==> src/rtl/uart_pkg.sv <==
// Shared UART definitions: FSM state encodings (common with the receiver),
// data width, default bit period and the even-parity helper.
package uart_pkg;

   localparam int DATA_BITS              = 8;
   localparam int DEFAULT_CLOCKS_PER_BIT = 520;

   // State encodings are shared with the receiver; keep values stable.
   localparam logic [2:0] ST_IDLE    = 3'd0;
   localparam logic [2:0] ST_START   = 3'd1;
   localparam logic [2:0] ST_DATA    = 3'd2;
   localparam logic [2:0] ST_STOP    = 3'd3;
   localparam logic [2:0] ST_CLEANUP = 3'd4;
   localparam logic [2:0] ST_PARITY  = 3'd5;

   // Even parity over one data byte (XOR of all bits).
   function automatic logic even_parity(input logic [DATA_BITS-1:0] data);
      return ^data;
   endfunction

endpackage

==> src/rtl/uart_baud_counter.sv <==
// Bit-period counter. Counts 0..CLOCKS_PER_BIT-1 while enabled and emits a
// one-cycle terminal-count pulse on the last cycle of each bit period, then
// wraps to zero so the next period starts cleanly. Clear has priority.
module uart_baud_counter
   import uart_pkg::*;
#(
   parameter int CLOCKS_PER_BIT = DEFAULT_CLOCKS_PER_BIT,
   parameter int CNT_W          = $clog2(CLOCKS_PER_BIT)
) (
   input  logic clk,
   input  logic rst_n,
   input  logic clear,
   input  logic enable,
   output logic tc
);

   localparam logic [CNT_W-1:0] TC_VAL = CNT_W'(CLOCKS_PER_BIT - 1);

   logic [CNT_W-1:0] count_r;

   // Terminal count only while counting, so the pulse lasts exactly one cycle.
   assign tc = enable && (count_r == TC_VAL);

   // Count within the bit period; never exceeds TC_VAL.
   always_ff @(posedge clk or negedge rst_n) begin
      if (!rst_n) begin
         count_r <= {CNT_W{1'b0}};
      end else if (clear) begin
         count_r <= {CNT_W{1'b0}};
      end else if (enable) begin
         if (count_r == TC_VAL) begin
            count_r <= {CNT_W{1'b0}};
         end else begin
            count_r <= count_r + CNT_W'(1);
         end
      end else begin
         count_r <= count_r;
      end
   end

endmodule

==> src/rtl/uart_transmitter.sv <==
// UART transmitter: start bit (low), 8 data bits LSB first, stop bit (high).
// All outputs are registered from the next-state decode, so the line changes
// one cycle after acceptance and no input reaches an output combinationally.
// Optional macro UART_TX_PARITY_EN inserts an even-parity bit between the
// last data bit and the stop bit.
module uart_transmitter
   import uart_pkg::*;
#(
   parameter int CLOCKS_PER_BIT = DEFAULT_CLOCKS_PER_BIT,
   parameter int CNT_W          = $clog2(CLOCKS_PER_BIT)
) (
   input  logic                 clk,
   input  logic                 rst_n,
   input  logic                 tx_start,
   input  logic [DATA_BITS-1:0] tx_data,
   output logic                 tx_ready,
   output logic                 tx_serial,
   output logic                 tx_active,
   output logic                 tx_done
);

   logic [2:0]           state_r;
   logic [2:0]           state_s;
   logic [DATA_BITS-1:0] shift_r;
   logic [DATA_BITS-1:0] shift_s;
   logic [2:0]           index_r;
   logic [2:0]           index_s;
   logic                 done_s;
   logic                 serial_s;
   logic                 active_s;
   logic                 cnt_en_s;
   logic                 cnt_clr_s;
   logic                 tc_s;
   logic                 tx_serial_r;
   logic                 tx_ready_r;
   logic                 tx_active_r;
   logic                 tx_done_r;

   uart_baud_counter #(
      .CLOCKS_PER_BIT (CLOCKS_PER_BIT),
      .CNT_W          (CNT_W)
   ) u_baud (
      .clk    (clk),
      .rst_n  (rst_n),
      .clear  (cnt_clr_s),
      .enable (cnt_en_s),
      .tc     (tc_s)
   );

   // Counter runs only in bit-carrying states; held at zero otherwise.
   always_comb begin
      cnt_en_s = 1'b0;
      case (state_r)
         ST_START,
`ifdef UART_TX_PARITY_EN
         ST_PARITY,
`endif
         ST_DATA,
         ST_STOP:  cnt_en_s = 1'b1;
         default:  cnt_en_s = 1'b0;
      endcase
      cnt_clr_s = !cnt_en_s;
   end

   // Next-state, shift register, bit index and done-pulse decode.
   always_comb begin
      state_s = state_r;
      shift_s = shift_r;
      index_s = index_r;
      done_s  = 1'b0;
      case (state_r)
         ST_IDLE: begin
            if (tx_start) begin
               shift_s = tx_data;
               index_s = 3'd0;
               state_s = ST_START;
            end else begin
               state_s = ST_IDLE;
            end
         end
         ST_START: begin
            if (tc_s) begin
               state_s = ST_DATA;
            end else begin
               state_s = ST_START;
            end
         end
         ST_DATA: begin
            if (tc_s) begin
               if (index_r < 3'd7) begin
                  index_s = index_r + 3'd1;
                  state_s = ST_DATA;
               end else begin
                  index_s = 3'd0;
`ifdef UART_TX_PARITY_EN
                  state_s = ST_PARITY;
`else
                  state_s = ST_STOP;
`endif
               end
            end else begin
               state_s = ST_DATA;
            end
         end
`ifdef UART_TX_PARITY_EN
         ST_PARITY: begin
            if (tc_s) begin
               state_s = ST_STOP;
            end else begin
               state_s = ST_PARITY;
            end
         end
`endif
         ST_STOP: begin
            if (tc_s) begin
               done_s  = 1'b1;
               state_s = ST_CLEANUP;
            end else begin
               state_s = ST_STOP;
            end
         end
         ST_CLEANUP: begin
            state_s = ST_IDLE;
         end
         default: begin
            // Unreachable encodings recover to IDLE with the line high.
            state_s = ST_IDLE;
            index_s = 3'd0;
         end
      endcase
   end

   // Output values for the state being entered, so registers line up with it.
   always_comb begin
      serial_s = 1'b1;
      active_s = 1'b0;
      case (state_s)
         ST_START: begin
            serial_s = 1'b0;
            active_s = 1'b1;
         end
         ST_DATA: begin
            serial_s = shift_s[index_s];
            active_s = 1'b1;
         end
`ifdef UART_TX_PARITY_EN
         ST_PARITY: begin
            serial_s = even_parity(shift_s);
            active_s = 1'b1;
         end
`endif
         ST_STOP: begin
            serial_s = 1'b1;
            active_s = 1'b1;
         end
         default: begin
            serial_s = 1'b1;
            active_s = 1'b0;
         end
      endcase
   end

   // State, datapath and registered outputs; reset forces the line high at once.
   always_ff @(posedge clk or negedge rst_n) begin
      if (!rst_n) begin
         state_r     <= ST_IDLE;
         shift_r     <= {DATA_BITS{1'b0}};
         index_r     <= 3'd0;
         tx_serial_r <= 1'b1;
         tx_ready_r  <= 1'b1;
         tx_active_r <= 1'b0;
         tx_done_r   <= 1'b0;
      end else begin
         state_r     <= state_s;
         shift_r     <= shift_s;
         index_r     <= index_s;
         tx_serial_r <= serial_s;
         tx_ready_r  <= (state_s == ST_IDLE);
         tx_active_r <= active_s;
         tx_done_r   <= done_s;
      end
   end

   assign tx_serial = tx_serial_r;
   assign tx_ready  = tx_ready_r;
   assign tx_active = tx_active_r;
   assign tx_done   = tx_done_r;

endmodule

==> config.mk <==
export PLATFORM = ihp-sg13g2
export DESIGN_NAME = uart_transmitter
export DESIGN_NICKNAME = d
export VERILOG_FILES = /design/src/rtl/uart_pkg.sv /design/src/rtl/uart_baud_counter.sv /design/src/rtl/uart_transmitter.sv
export SDC_FILE = /design/constraint.sdc
export NUM_CORES = 1
export LEC_CHECK = 0
export BUFFER_PORTS_ARGS = -buffer_cell sg13g2_buf_2
export CAP_MARGIN = 0
export CORE_AREA = 18 18 85 88
export CTS_BUF_LIST = sg13g2_buf_2 sg13g2_buf_4 sg13g2_buf_8
export CTS_CLUSTER_SIZE = 7
export DETAILED_ROUTE_END_ITERATION = 10
export DIE_AREA = 0 0 103 106
export PLACE_DENSITY = 0.81
export SYNTH_ARGS = -nofsm -noshare
export SYNTH_HDL_FRONTEND = slang
export SYNTH_SLANG_ARGS = --single-unit
==> constraint.sdc <==
create_clock -name clk -period 1.94 [get_ports clk]
set_input_delay 0 -clock clk [delete_from_list [all_inputs] [get_ports clk]]
set_output_delay 0 -clock clk [all_outputs]
set_load 0.05 [all_outputs]
### After elaboration in Yosys (flattened, before gate mapping)

Cells that the tools add are included.

* add/subtract/negate cells: 2
* order comparisons: 2
* equal/unequal tests: 8
* muxes and demuxes: 21
* reduce and logical (&&, ||, !) cells: 6

Operators with widths (count)
* 10-bit 2-to-1 mux: 2
* 8-bit 2-to-1 mux: 2
* 3-bit 2-to-1 mux: 5
* 3-bit by 2-bit equality test with 1-bit output, second input constant: 4
* 3-bit one-hot mux with 4 select lines: 1
* 10-bit by 1-bit adder with 10-bit output, second input constant: 1
* 10-bit equality test, second input constant: 1
* 3-bit one-hot mux with 3 select lines: 1
* 3-bit OR reduction: 3
* 1-bit 2-to-1 mux: 7
* 3-bit by 1-bit equality test with 1-bit output, second input constant: 2
* 3-bit zero test: 2
* 3-bit by 4-bit < comparator with 1-bit output, second input constant: 1
* 3-bit by 1-bit adder with 3-bit output, second input constant: 1
* 1-bit binary-select mux with 3-bit select: 1
* 3-bit equality test, second input constant: 1
* 3-bit < comparator, second input constant: 1
* 2-bit 2-to-1 mux: 1
* 1-bit one-hot mux with 2 select lines: 1
* 1-bit logical AND: 1

* bits in registers: 28
* output and inout port bits: 4

### Logic depth before layout (Yosys ltp)

Gate-level depths: netlist of run 1.

* word-level depth: 9
* depth in mapped cells: 7

### Cells and area by module

From an unflattened synthesis of run 1, not the netlist that was laid out.

* cell total of the unflattened synthesis: 159
* area total of the unflattened synthesis: 2661.6 sq um

By module, submodules not included
* uart_transmitter: times used 1, cells each 104, area each 1729.0 sq um
* uart_baud_counter: times used 1, cells each 55, area each 932.6 sq um

### Worst setup path before layout of run 1

Ideal clock, no wire load.

* kind: reg2reg
* start point: register u_baud.count_r[0]
* end point: register tx_serial_r, in the netlist tx_serial
* setup time: 0.138 ns
* data arrival time: 1.205 ns
* setup slack: 0.597 ns
* cell stages (with the launch flop): 7
* clock period less this slack: 1.343 ns
* cell sequence: dfrbpq_1 -> and3_2 -> and4_1 -> and4_1 -> mux2_2 -> mux4_1 -> a221oi_1

* word-level cells in the longest chain between the ends: 7

RTL lines
* start: declaration: RTL line uart_baud_counter.sv:19 `logic [CNT_W-1:0] count_r;`
* start signal: assignment: RTL line uart_baud_counter.sv:27 `count_r <= {CNT_W{1'b0}};`
* start signal: assignment: RTL line uart_baud_counter.sv:29 `count_r <= {CNT_W{1'b0}};`
* start signal: assignment: RTL line uart_baud_counter.sv:32 `count_r <= {CNT_W{1'b0}};`
* 10-bit equality test *: RTL line uart_baud_counter.sv:22 `assign tc = enable && (count_r == TC_VAL);`
* 1-bit logical AND *: RTL line uart_baud_counter.sv:22
* 3-bit 2-to-1 mux: RTL line uart_transmitter.sv:89 `if (tc_s) begin`
* 3-bit one-hot mux with 3 select lines: RTL line uart_transmitter.sv:71 `case (state_r)`
* 1-bit binary-select mux with 3-bit select: RTL line uart_transmitter.sv:143 `serial_s = shift_s[index_s];`
* 1-bit 2-to-1 mux (not written as such): RTL line uart_transmitter.sv:143
* 1-bit one-hot mux with 2 select lines *: RTL line uart_transmitter.sv:137 `case (state_s)`
* end signal: assignment: RTL line uart_transmitter.sv:177 `tx_serial_r <= serial_s;`
* end: declaration: RTL line uart_transmitter.sv:34 `logic tx_serial_r;`

Mark *: on every way between the ends. The rest lies on a longest branch, timed or not. The select of a mux whose other input is x is not followed.

### Final worst setup path of run 1

* start point: register state_r[1]
* end point: register tx_serial_r, in the netlist tx_serial

RTL lines
* start: declaration: RTL line uart_transmitter.sv:22 `logic [2:0] state_r;`
* start signal: assignment: RTL line uart_transmitter.sv:174 `state_r <= state_s;`
* 3-bit zero test: RTL line uart_transmitter.sv:71
* 8-bit 2-to-1 mux: RTL line uart_transmitter.sv:71
* net shift_s[4]: RTL line uart_transmitter.sv:25 `logic [DATA_BITS-1:0] shift_s;`
* 1-bit binary-select mux with 3-bit select: RTL line uart_transmitter.sv:143
* 1-bit 2-to-1 mux (not written as such): RTL line uart_transmitter.sv:143
* 1-bit one-hot mux with 2 select lines: RTL line uart_transmitter.sv:137

The timed path passes the listed nets, and every way through them passes these cells. The select of a mux whose other input is x is not followed.

==> results of run 1 <==
-- through the flow --
stage               worst slack (ns)  cells
finish                        0.3670    168
global route                  0.2335    168
CTS                           0.3610    165
detailed placement            0.4053    153
global placement              0.4697    153
floorplan                     0.5974    137
-- report_power, final --
part / total (mW) / switching (mW) / internal (mW)
logic: 0.0293 / 0.0127 / 0.0165
clock network: 0.168 / 0.114 / 0.0536
registers: 0.721 / 0 / 0.721
total: 0.918 / 0.127 / 0.791
-- path summary, 6_finish.rpt --
check / startpoint / end
worst max-delay path: state_r[1] / tx_serial
worst min-delay path: tx_start / tx_ready
worst max register to register: state_r[1] / tx_serial
worst min register to register: u_baud.count_r[0] / u_baud.count_r[0]
max in group asynchronous: rst_n / u_baud.count_r[2]
min in group asynchronous: rst_n / shift_r[0]
-- cells in the final DEF (no fill, tap or decap) --
master         instances
a21o_1                 2
a21oi_1                7
a221oi_1               3
a22oi_1                2
and2_1                 2
and3_2                 1
and4_1                 3
buf_1                  6
buf_2                 19
dfrbpq_1              27
dlygate4sd3_1          9
inv_1                 10
inv_2                  1
mux2_1                 2
mux2_2                 8
mux4_1                 2
nand2_1               13
nand2b_1               3
nand3_1                3
nand4_1                3
nor2_1                16
nor2_2                 1
nor2b_1                6
nor3_2                 2
nor4_1                 2
o21ai_1                3
or2_1                  2
xnor2_1                7
xor2_1                 3
-- routing by layer --
layer   GRT usage (%)  vias up  wire length [um]
Metal1              -      553                 -
Metal2          15.63      465              2091
Metal3          8.111       41              1649
Metal4         0.5600        0               262
Metal5              0        -                 0
-- tightest hold or removal path, stage by stage --
cell,delay (ns)
buf_2,0.08
inv_1,0.08
a21oi_1,0.08
-- cell usage after synthesis --
master / n / area [um^2]
xnor2_1: 7 / 101.6
dfrbpq_1: 27 / 1323
nand2b_1: 3 / 27.22
nor2_2: 1 / 10.89
nor2b_1: 6 / 54.43
nor2_1: 16 / 116.1
buf_1: 1 / 7.258
buf_4: 2 / 29.03
a221oi_1: 3 / 43.55
a21oi_1: 7 / 63.50
a22oi_1: 2 / 21.70
or2_1: 2 / 18.14
mux2_2: 8 / 159.7
buf_2: 1 / 9.072
and3_2: 1 / 12.70
mux4_1: 2 / 76.20
mux2_1: 2 / 36.29
and2_1: 2 / 18.14
a21o_1: 2 / 25.40
inv_2: 1 / 7.258
xor2_1: 3 / 43.55
nor3_2: 2 / 32.66
and4_1: 3 / 43.55
inv_1: 9 / 48.99
nor4_1: 2 / 21.77
nand3_1: 3 / 27.22
nand2_1: 13 / 94.35
nand4_1: 3 / 32.66
o21ai_1: 3 / 27.22
-- cells by family after synthesis --
logic type	synth area share, %
AO/OA/AOI/OAI	7.161
buffers and inverters	4.012
flip-flops	52.22
XOR/XNOR	5.731
AND/OR/NAND/NOR	20.13
multiplexers	10.75
-- final cells by class --
cell class	count	area (um^2)
fill	226	1684
sequential	27	1323
multi-input combinational	96	1109
timing repair buffer	29	317.5
inverter	10	56.25
clock buffer	5	45.36
clock inverter	1	5.443
-- what timing repair did --
action                                 CTS  global route
gates resized for setup                  0             0
endpoints found under the hold margin    8             3
setup buffers                            0             0
hold buffers                             6             3
-- registers in the layout (all words and copies together) (netlist names) --
signal	flops
state_r	3
tx_ready	1
tx_active	1
shift_r	8
u_baud.count_r	10
index_r	3
tx_serial	1
==> impl_results.md, run 1 <==
- Clock sinks: 27
- FMAX: ~640 MHz
- Reg2Reg Setup Slack: approximately 0.37 ns
- Slew @ Worst Pin: around 0.47 ns
- Max-slew violations: 0
- Min cycle time layout: ~1.6 ns
- Ratio of cells with drive above 1 in the final layout: between 10% and 20%
- Area after DPL: about 2700 um^2
- DR pass1 iterations: 4
- CP Cell Sequence: nor2_2, nand3_1, mux2_2, mux4_1, a221oi_1
- Hold Violations, Final: 0
- Pins over their fanout limit: 0
- Crit path depth: 5
- Bufs and invs on worst path: 0
- FF-to-FF path depth: 5
- Synth Register Bits: 27
- Clock Skews: about 0.0045 ns
- Final setup violation count: 0
- CP Max Fanout: 8
- Worst hold slack: between 0.05 and 0.06 ns
- Area Growth Syn to Fin: 12.75%
- RSZ-0062 raised after global routing: no
- Slew HR: 81.31%
- Worst-path clk slew: around 0.080 ns
- NumNets Final: 180
- N_taps: 0
- Residual DRC: 0
- Count of buffers from port buffering: 14
- Critical path type: reg -> reg
- Power density cells: 321.3 nW/um^2
- Clock root buffer: buf_2
- CP Launch Type: register
- Chip height: 106 um
- Mapped Cells: between 100 and 150
- Vias per Instance: about 6.3
- Post-synth net total: about 150
- Critical path's top delay family: simple AND/OR/NAND/NOR gates
- Routed Antenna Nets: 0
- DR vias: 1059
- First-pass GRT wire length: about 6600 um
- Starting DRT DRC Count: 132
- Row cnt: 18
- Status: finished, final reports clean
- CTS tree: built
- Post-Syn Area per Cell: about 18 um^2
- Total negative slack: 0 ns
- Fin crit share: 81.08%
- Leakage: about 120 nW
- Die width: 103 um
- TritonCTS buffer count: 5
- Final core utilization: between 60% and 70%
- H-tree levels: 2
- Clk Latency, worst-skew pair: 0.21 ns
- HPWL after DPL: between 3000 and 4000 um
- Max cap viols: 0
- Worst Path Arrival: around 1.7 ns
- Largest net degree at the start of global routing: 9
- Core Region: between 4000 and 5000 um^2
- Total power draw: around 0.92 mW
- CP Capture Type: register
- Ys Warns: 1
- Design Area, Final: about 2900 um^2
- Antenna diode count: 0
- Max clock buf depth: 2
- All-Layer GR Usage: about 5.8%
- Io pins: 15
- Total grt overflow: 0
- Worst IR Drop VDD: roughly 0.0019 V
- Starting Density: between 50% and 60%
- Wire length per cell: between 20 and 25 um
- Worst min path class: in -> reg
- CP required: between 2 and 2.5 ns
- GP Congestion: approximately 0.51
- Max stage delay cell, worst path: nand3_1
- Cell variety after synth: 29
- Mapped cell area: ~2500 um^2
- Number of global-route vias before repair: 1078
- CP max stage delay: 0.43 ns
- DRT Wirelength: 4004 um
- Die area: approximately 11000 um^2
- Antenna violations before repair: 0
- Register area share after synthesis: a little over half
- Hold Crit Depth: 3
Note: power is estimated with default switching activity, not from simulation.
==> inputs of run 2 (changes only) <==
Settings changed: ABC_AREA from default to 1, CORE_AREA 18 18 85 88 to 18 18 87 90, DIE_AREA 0 0 103 106 to 0 0 105 108, PLACE_DENSITY 0.81 to 0.78.
Clock period 1.94 ns to 1.3 ns, I/O delays scaled along.
==> impl_results.md, run 2 <==
- Clock Skews: 0.002907 ns (-0.001547 ns)
- Post-Syn Area per Cell: 14.27 um^2 (-23%)
- Wire length per cell: 18.59 um (-22%)
- Hold Violations, Final: 0 (unchanged)
- Status: complete, but fails checks
- Top-area cell type share of the netlist area: 54.53% (+2.3 points)
- Ratio of cells with drive above 1 in the final layout: 15.81% (-3.2 points)
- Clock sinks: 27 (unchanged)
- Worst min path class: in -> reg
- Top cells by count, synth: inv_1, dfrbpq_1, nand2_1
- CP Capture Type: register
- FMAX: 704.6 MHz (+11%)
- Area Growth Syn to Fin: 22.74%
- CTS tree: built
- Io pins: 15 (unchanged)
- CP Cell Sequence: nor2_1, nand2_2, nor3_2, buf_1, buf_1, inv_1, a22oi_1, and2_1, o21ai_1, nor2_1, nand2_1, nor2b_2, nor2b_2
- Power density cells: 453.2 nW/um^2 (+41%)
- Fin crit share: 109.2% (+28 points)
- Top cell type by total area after synthesis: dfrbpq_1
- Antenna violations before repair: 0 (unchanged)
- Total grt overflow: 0 (unchanged)
- Post-synth net total: 181 (+22%)
- Max cap viols: 0 (unchanged)
- CP max stage delay: 0.21 ns (-0.22 ns)
- Antenna diode count: 0 (unchanged)
- Bufs and invs on worst path: 3 (+3)
- Pins over their fanout limit: 0 (unchanged)
- Clk Latency, worst-skew pair: 0.21 ns (about the same)
- Final setup violation count: 1 (+1)
- Largest register by flop count: u_baud.count_r
- CP required: 1.41 ns (-0.61 ns)
- CP Launch Type: register
- N_taps: 0 (unchanged)
- Critical path's top delay family: simple AND/OR/NAND/NOR gates
- Violated checks: setup timing
- Die area: 11340 um^2 (+3.9%)
- Die width: 105 um (+1.9%)
- Biggest regs: u_baud.count_r x10, shift_r x8
- Vias per Instance: 5.483 (-13%)
- Post-synth top flop: dfrbpq_1
- DR vias: 1283 (+21%)
- Worst setup margin: -0.1192 ns (-0.4862 ns)
- HPWL after DPL: 3310 um (+7.8%)
- Cell variety after synth: 18 (-38%)
- Max reg flops: 10 (unchanged)
- Most frequent cell after synthesis: inv_1
- Register area share after synthesis: 54.53% (+2.3 points)
- Most common cell after layout, fill and taps aside: buf_1
- DR pass1 iterations: 4 (unchanged)
- Max stage delay cell, worst path: dfrbpq_1
- DRT Wirelength: 4349 um (+8.6%)
- Finished Layout Cells: 234 (+39%)
- Leakage: 118.5 nW (-3.1%)
- Ys Warns: 1 (unchanged)
- First-pass GRT wire length: 7149 um (+7.8%)
- Count of buffers from port buffering: 14 (unchanged)
- NumNets Final: 246 (+37%)
- Worst IR Drop VDD: 0.005614 V (+190%)
- Top post-synthesis cells by area: dfrbpq_1, inv_1, nand2_1
- Clock root buffer: buf_2
- Min cycle time layout: 1.419 ns (-0.1538 ns)
- Critical path type: reg -> reg
- Routed Antenna Nets: 0 (unchanged)
- All-Layer GR Usage: 5.691% (-0.066 points)
- Starting DRT DRC Count: 122 (-7.6%)
- Starting Density: 51.94% (-3.9 points)
- GP Congestion: 0.4908 (-4.5%)
- TritonCTS buffer count: 5 (unchanged)
- CP Max Fanout: 3 (-5)
- Slew HR: 90.30% (+9.0 points)
- Residual DRC: 0 (unchanged)
- Worst Path Arrival: 1.53 ns (-0.12 ns)
- Slew @ Worst Pin: 0.2431 ns (-0.2255 ns)
- Synth Register Bits: 27 (unchanged)
- Worst-path clk slew: 0.08 ns (about the same)
- Placed Cells: 217 (+42%)
- Core Region: 4670 um^2 (+2.9%)
- Max-slew violations: 0 (unchanged)
- H-tree levels: 2 (unchanged)
- Max clock buf depth: 2 (unchanged)
- Chip height: 108 um (+1.9%)
- Most frequent cells in the layout: buf_1, inv_1, dfrbpq_1
- Largest net degree at the start of global routing: 9 (unchanged)
- RSZ-0062 raised after global routing: yes
- Total power draw: 1.349 mW (+47%)
- Setup WS pre-CTS: -0.05006 ns (-0.4554 ns)
- Mapped Cells: 170 (+24%)
- Mapped cell area: 2426 um^2 (-4.2%)
- Row cnt: 18 (unchanged)
- Number of global-route vias before repair: 1266 (+17%)
## run 2: area by class of cell
class	count	area [um^2]
timing repair buffer	59	471.7
multi-input combinational	107	930.8
clock buffer	5	45.36
fill	252	1693
inverter	35	196.0
clock inverter	1	5.443
sequential	27	1328
## run 2: cells by family (layout without fill, tap and decap cells)
logic type,count (synthesis),in the layout,synth area share [%]
AND/OR/NAND/NOR,91,91,31.19
buffers and inverters,36,100,8.153
flip-flops,27,27,54.53
AO/OA/AOI/OAI,16,16,6.130
## run 2: where the power goes
part / internal, mW / switching [mW]
sequential: 1.08 / 0
clock: 0.0799 / 0.167
combinational: 0.0109 / 0.0147
## run 2: layer usage
layer   global-route usage, %  vias to the layer above  wire length (um)
Metal5                      0                        -                 0
Metal2                  15.79                      539              2430
Metal1                      -                      683                 -
Metal3                  7.358                       61              1585
Metal4                 0.5757                        0               332
## run 2: final timing paths
check / to / slack [ns] / from / cells past startpoint
max reg2reg: tx_serial / -0.12 / u_baud.count_r[7] / 13
min in group asynchronous: tx_serial / 0.35 / rst_n / 2
max: tx_serial / -0.12 / u_baud.count_r[7] / 13
min: shift_r[4] / 0.01 / tx_data[4] / 3
min reg2reg: u_baud.count_r[6] / 0.35 / u_baud.count_r[6] / 2
max in group asynchronous: u_baud.count_r[3] / 0.64 / rst_n / 3
## run 2: worst reg2reg max path: cells and delay by family, from the launching register on
| family | cells | stage delay, ns |
|---|---|---|
| AND/OR/NAND/NOR | 8 | 0.67 |
| buffers and inverters | 3 | 0.25 |
| AO/OA/AOI/OAI | 2 | 0.21 |
| flip-flops | 1 | 0.21 |
## run 2: repair_timing
action / CTS / global route
hold endpoints to repair: 3 / 0
setup buffers: 6 / 4
resized for setup: 4 / 8
endpoints found under the setup margin: 1 / 3
pin swaps: 2 / 10
hold buffers: 1 / 0
## run 2: per-stage QoR
step / setup TNS (ns) / hold slack, ns / util, % / cell area [um^2]
6_report: -0.1192 / 0.01398 / 63.75 / 2977
4_1_cts: -0.03602 / 0.005564 / 62.55 / 2921
3_3_place_gp: -0.002351 / 0.2096 / 59.98 / 2801
5_1_grt: -0.4188 / 0.003386 / 63.75 / 2977
3_5_place_dp: -0.05006 / 0.2162 / 59.98 / 2801
2_1_floorplan: 0 / 0.09701 / - / 2428
==> inputs of run 3 (changes only) <==
Settings changed: HOLD_SLACK_MARGIN from default to 0.03, PLACE_DENSITY 0.78 to 0.77.
==> impl_results.md, run 3 (same netlist as run 2, synthesis figures left out) <==
- Status: complete, but fails checks
- Violated checks: setup timing
- Worst min path class: in -> reg
- Most common cell after layout, fill and taps aside: buf_1
- Max cap viols: 0 (unchanged)
- Io pins: 15 (unchanged)
- Clk Latency, worst-skew pair: 0.21 ns (about the same)
- All-Layer GR Usage: 5.581% (-0.11 points)
- Biggest regs: u_baud.count_r x10, shift_r x8
- DR vias: 1298 (+1.2%)
- Critical path type: reg -> reg
- Largest net degree at the start of global routing: 9 (unchanged)
- HPWL after DPL: 3046 um (-8.0%)
- Worst setup margin: -0.1453 ns (-0.02607 ns)
- Net Sw Frac: 13.64% (+0.17 points)
- Internal Power: 1.176 mW (+0.76%)
- RR Startpoint: u_baud.count_r[0]
- FMAX: 691.9 MHz (-1.8%)
- Hold Crit Depth: 4 (+1)
- Ratio of cells with drive above 1 in the final layout: 19.33% (+3.5 points)
- Clock Skews: 0.009207 ns (+0.006301 ns)
- FF-to-FF End: tx_serial
- Clock root buffer: buf_2
- GP Congestion: 0.4868 (-0.81%)
- Slew @ Worst Pin: 0.2347 ns (-0.008441 ns)
- Pins over their fanout limit: 0 (unchanged)
- Hold Violations, Final: 0 (unchanged)
- Worst-path clk slew: 0.08 ns (about the same)
- Power density cells: 444.2 nW/um^2 (-2.0%)
- Clock sinks: 27 (unchanged)
- Worst Path Arrival: 1.55 ns (+0.02 ns)
- First-pass GRT wire length: 6976 um (-2.4%)
- Slew HR: 90.64% (+0.34 points)
- FF-to-FF path depth: 13 (unchanged)
- Die width: 105 um (unchanged)
- Count of buffers from port buffering: 14 (unchanged)
- Leakage: 115.5 nW (-2.5%)
- Wire length per cell: 18.50 um (-0.44%)
- Clk pwr share: 18.3% (about the same)
- Chip height: 108 um (unchanged)
- CTS tree: built
- Max reg flops: 10 (unchanged)
- TritonCTS buffer count: 5 (unchanged)
- NumNets Final: 250 (+1.6%)
- CP Max Fanout: 4 (+1)
- Min cycle time layout: 1.445 ns (+0.02607 ns)
- Setup WS pre-CTS: -0.1132 ns (-0.06312 ns)
- Number of global-route vias before repair: 1230 (-2.8%)
- H-tree levels: 2 (unchanged)
- RSZ-0062 raised after global routing: yes
- Final setup violation count: 1 (unchanged)
- Starting Density: 51.94% (unchanged)
- CP required: 1.41 ns (about the same)
- Comb power frac: 2.6% (+0.7 points)
- CP Capture Type: register
- Core Region: 4670 um^2 (unchanged)
- Die area: 11340 um^2 (unchanged)
- Min-delay src: tx_data[3]
- Antenna violations before repair: 0 (unchanged)
- Sw power: 0.1858 mW (+2.2%)
- Most frequent cells in the layout: buf_1, inv_1, nand2_1, buf_2
- Fin crit share: 111.2% (+2.0 points)
- Finished Layout Cells: 238 (+1.7%)
- Reg2Reg Setup Slack: -0.15 ns (-0.03 ns)
- Largest register by flop count: u_baud.count_r
- Residual DRC: 0 (unchanged)
- Row cnt: 18 (unchanged)
- CP Launch Type: register
- Total grt overflow: 0 (unchanged)
- Area Growth Syn to Fin: 26.40%
- N_taps: 0 (unchanged)
- DRT Wirelength: 4404 um (+1.3%)
- Placed Cells: 209 (-3.7%)
- Max-slew violations: 0 (unchanged)
- Worst Hold Path EP: shift_r[3]
- Starting DRT DRC Count: 105 (-14%)
- Antenna diode count: 0 (unchanged)
- Max clock buf depth: 2 (unchanged)
- Vias per Instance: 5.454 (-0.53%)
- Power share of the sequential group: 79.1% (-0.7 points)
- Routed Antenna Nets: 0 (unchanged)
- Worst IR Drop VDD: 0.003461 V (-38%)
- DR pass1 iterations: 4 (unchanged)
-- run 3: final cells by class --
class                      count  area (um^2)
clock buffer                   5        45.36
clock inverter                 1        5.443
fill                         244         1604
inverter                      35        199.6
multi-input combinational    107        930.8
sequential                    27         1335
timing repair buffer          63        549.8
-- run 3: what timing repair did --
| item | 4_1_cts | 5_1_grt |
|---|---|---|
| hold endpoints to repair | 8 | 0 |
| setup endpoints to repair | 1 | 7 |
| resized for setup | 9 | 10 |
| setup buffers | 12 | 8 |
| pin swaps | 10 | 11 |
| hold buffers | 6 | 0 |
-- run 3: per-layer routing --
| metal | share of wire, % | vias up | global-route usage, % | wire length (um) |
|---|---|---|---|---|
| Metal3 | 40 | 41 | 8.169 | 1751 |
| Metal1 | - | 690 | - | - |
| Metal5 | 0 | - | 0 | 0 |
| Metal4 | 5.4 | 0 | 0.1234 | 239 |
| Metal2 | 55 | 567 | 14.72 | 2412 |
-- run 3: worst max path at each step --
| stage | slack, ns | to | from | cells past startpoint |
|---|---|---|---|---|
| after CTS | -0.09 | tx_serial | u_baud.count_r[1] | 13 |
| after detailed placement | -0.11 | tx_serial | u_baud.count_r[9] | 13 |
| after global routing | -0.30 | tx_serial | u_baud.count_r[0] | 13 |
| after floorplan | 0.03 | tx_serial | state_r[2] | 12 |
| final | -0.15 | tx_serial | u_baud.count_r[0] | 13 |
| after global placement | -0.03 | tx_serial | u_baud.count_r[2] | 13 |
-- run 3: worst max-delay path: stages, from the launching register on --
cell and delay, ns:
dfrbpq_1 0.20, nand3_1 0.12, buf_1 0.10, nor3_2 0.11, nand4_1 0.15, nand2_1 0.07, nand3_1 0.14, buf_2 0.13
nand3_1 0.05, nand3_1 0.08, nand3_1 0.06, nand2_1 0.06, nor2b_2 0.06, nor2b_2 0.03
-- run 3: per-stage QoR --
stage / setup TNS, ns / total power, mW / util (%) / hold WS, ns / area [um^2]
floorplan: 0 / 1.101 / - / 0.09701 / 2428
global placement: -0.03429 / 1.123 / 58.82 / 0.2260 / 2747
detailed placement: -0.1132 / 1.124 / 58.82 / 0.2239 / 2747
CTS: -0.09224 / 1.371 / 64.26 / 0.07350 / 3001
global route: -0.5426 / 1.406 / 65.66 / 0.07048 / 3066
finish: -0.1453 / 1.362 / 65.66 / 0.08180 / 3066
-- run 3: power groups by stage --
stage | clock, mW | combinational, mW | sequential (mW)
2_1_floorplan | 0 | 0.00125 | 1.10
4_1_cts | 0.259 | 0.0363 | 1.08
3_5_place_dp | 0 | 0.0253 | 1.10
3_3_place_gp | 0 | 0.0240 | 1.10
5_1_grt | 0.294 | 0.0393 | 1.07
6_report | 0.249 | 0.0360 | 1.08
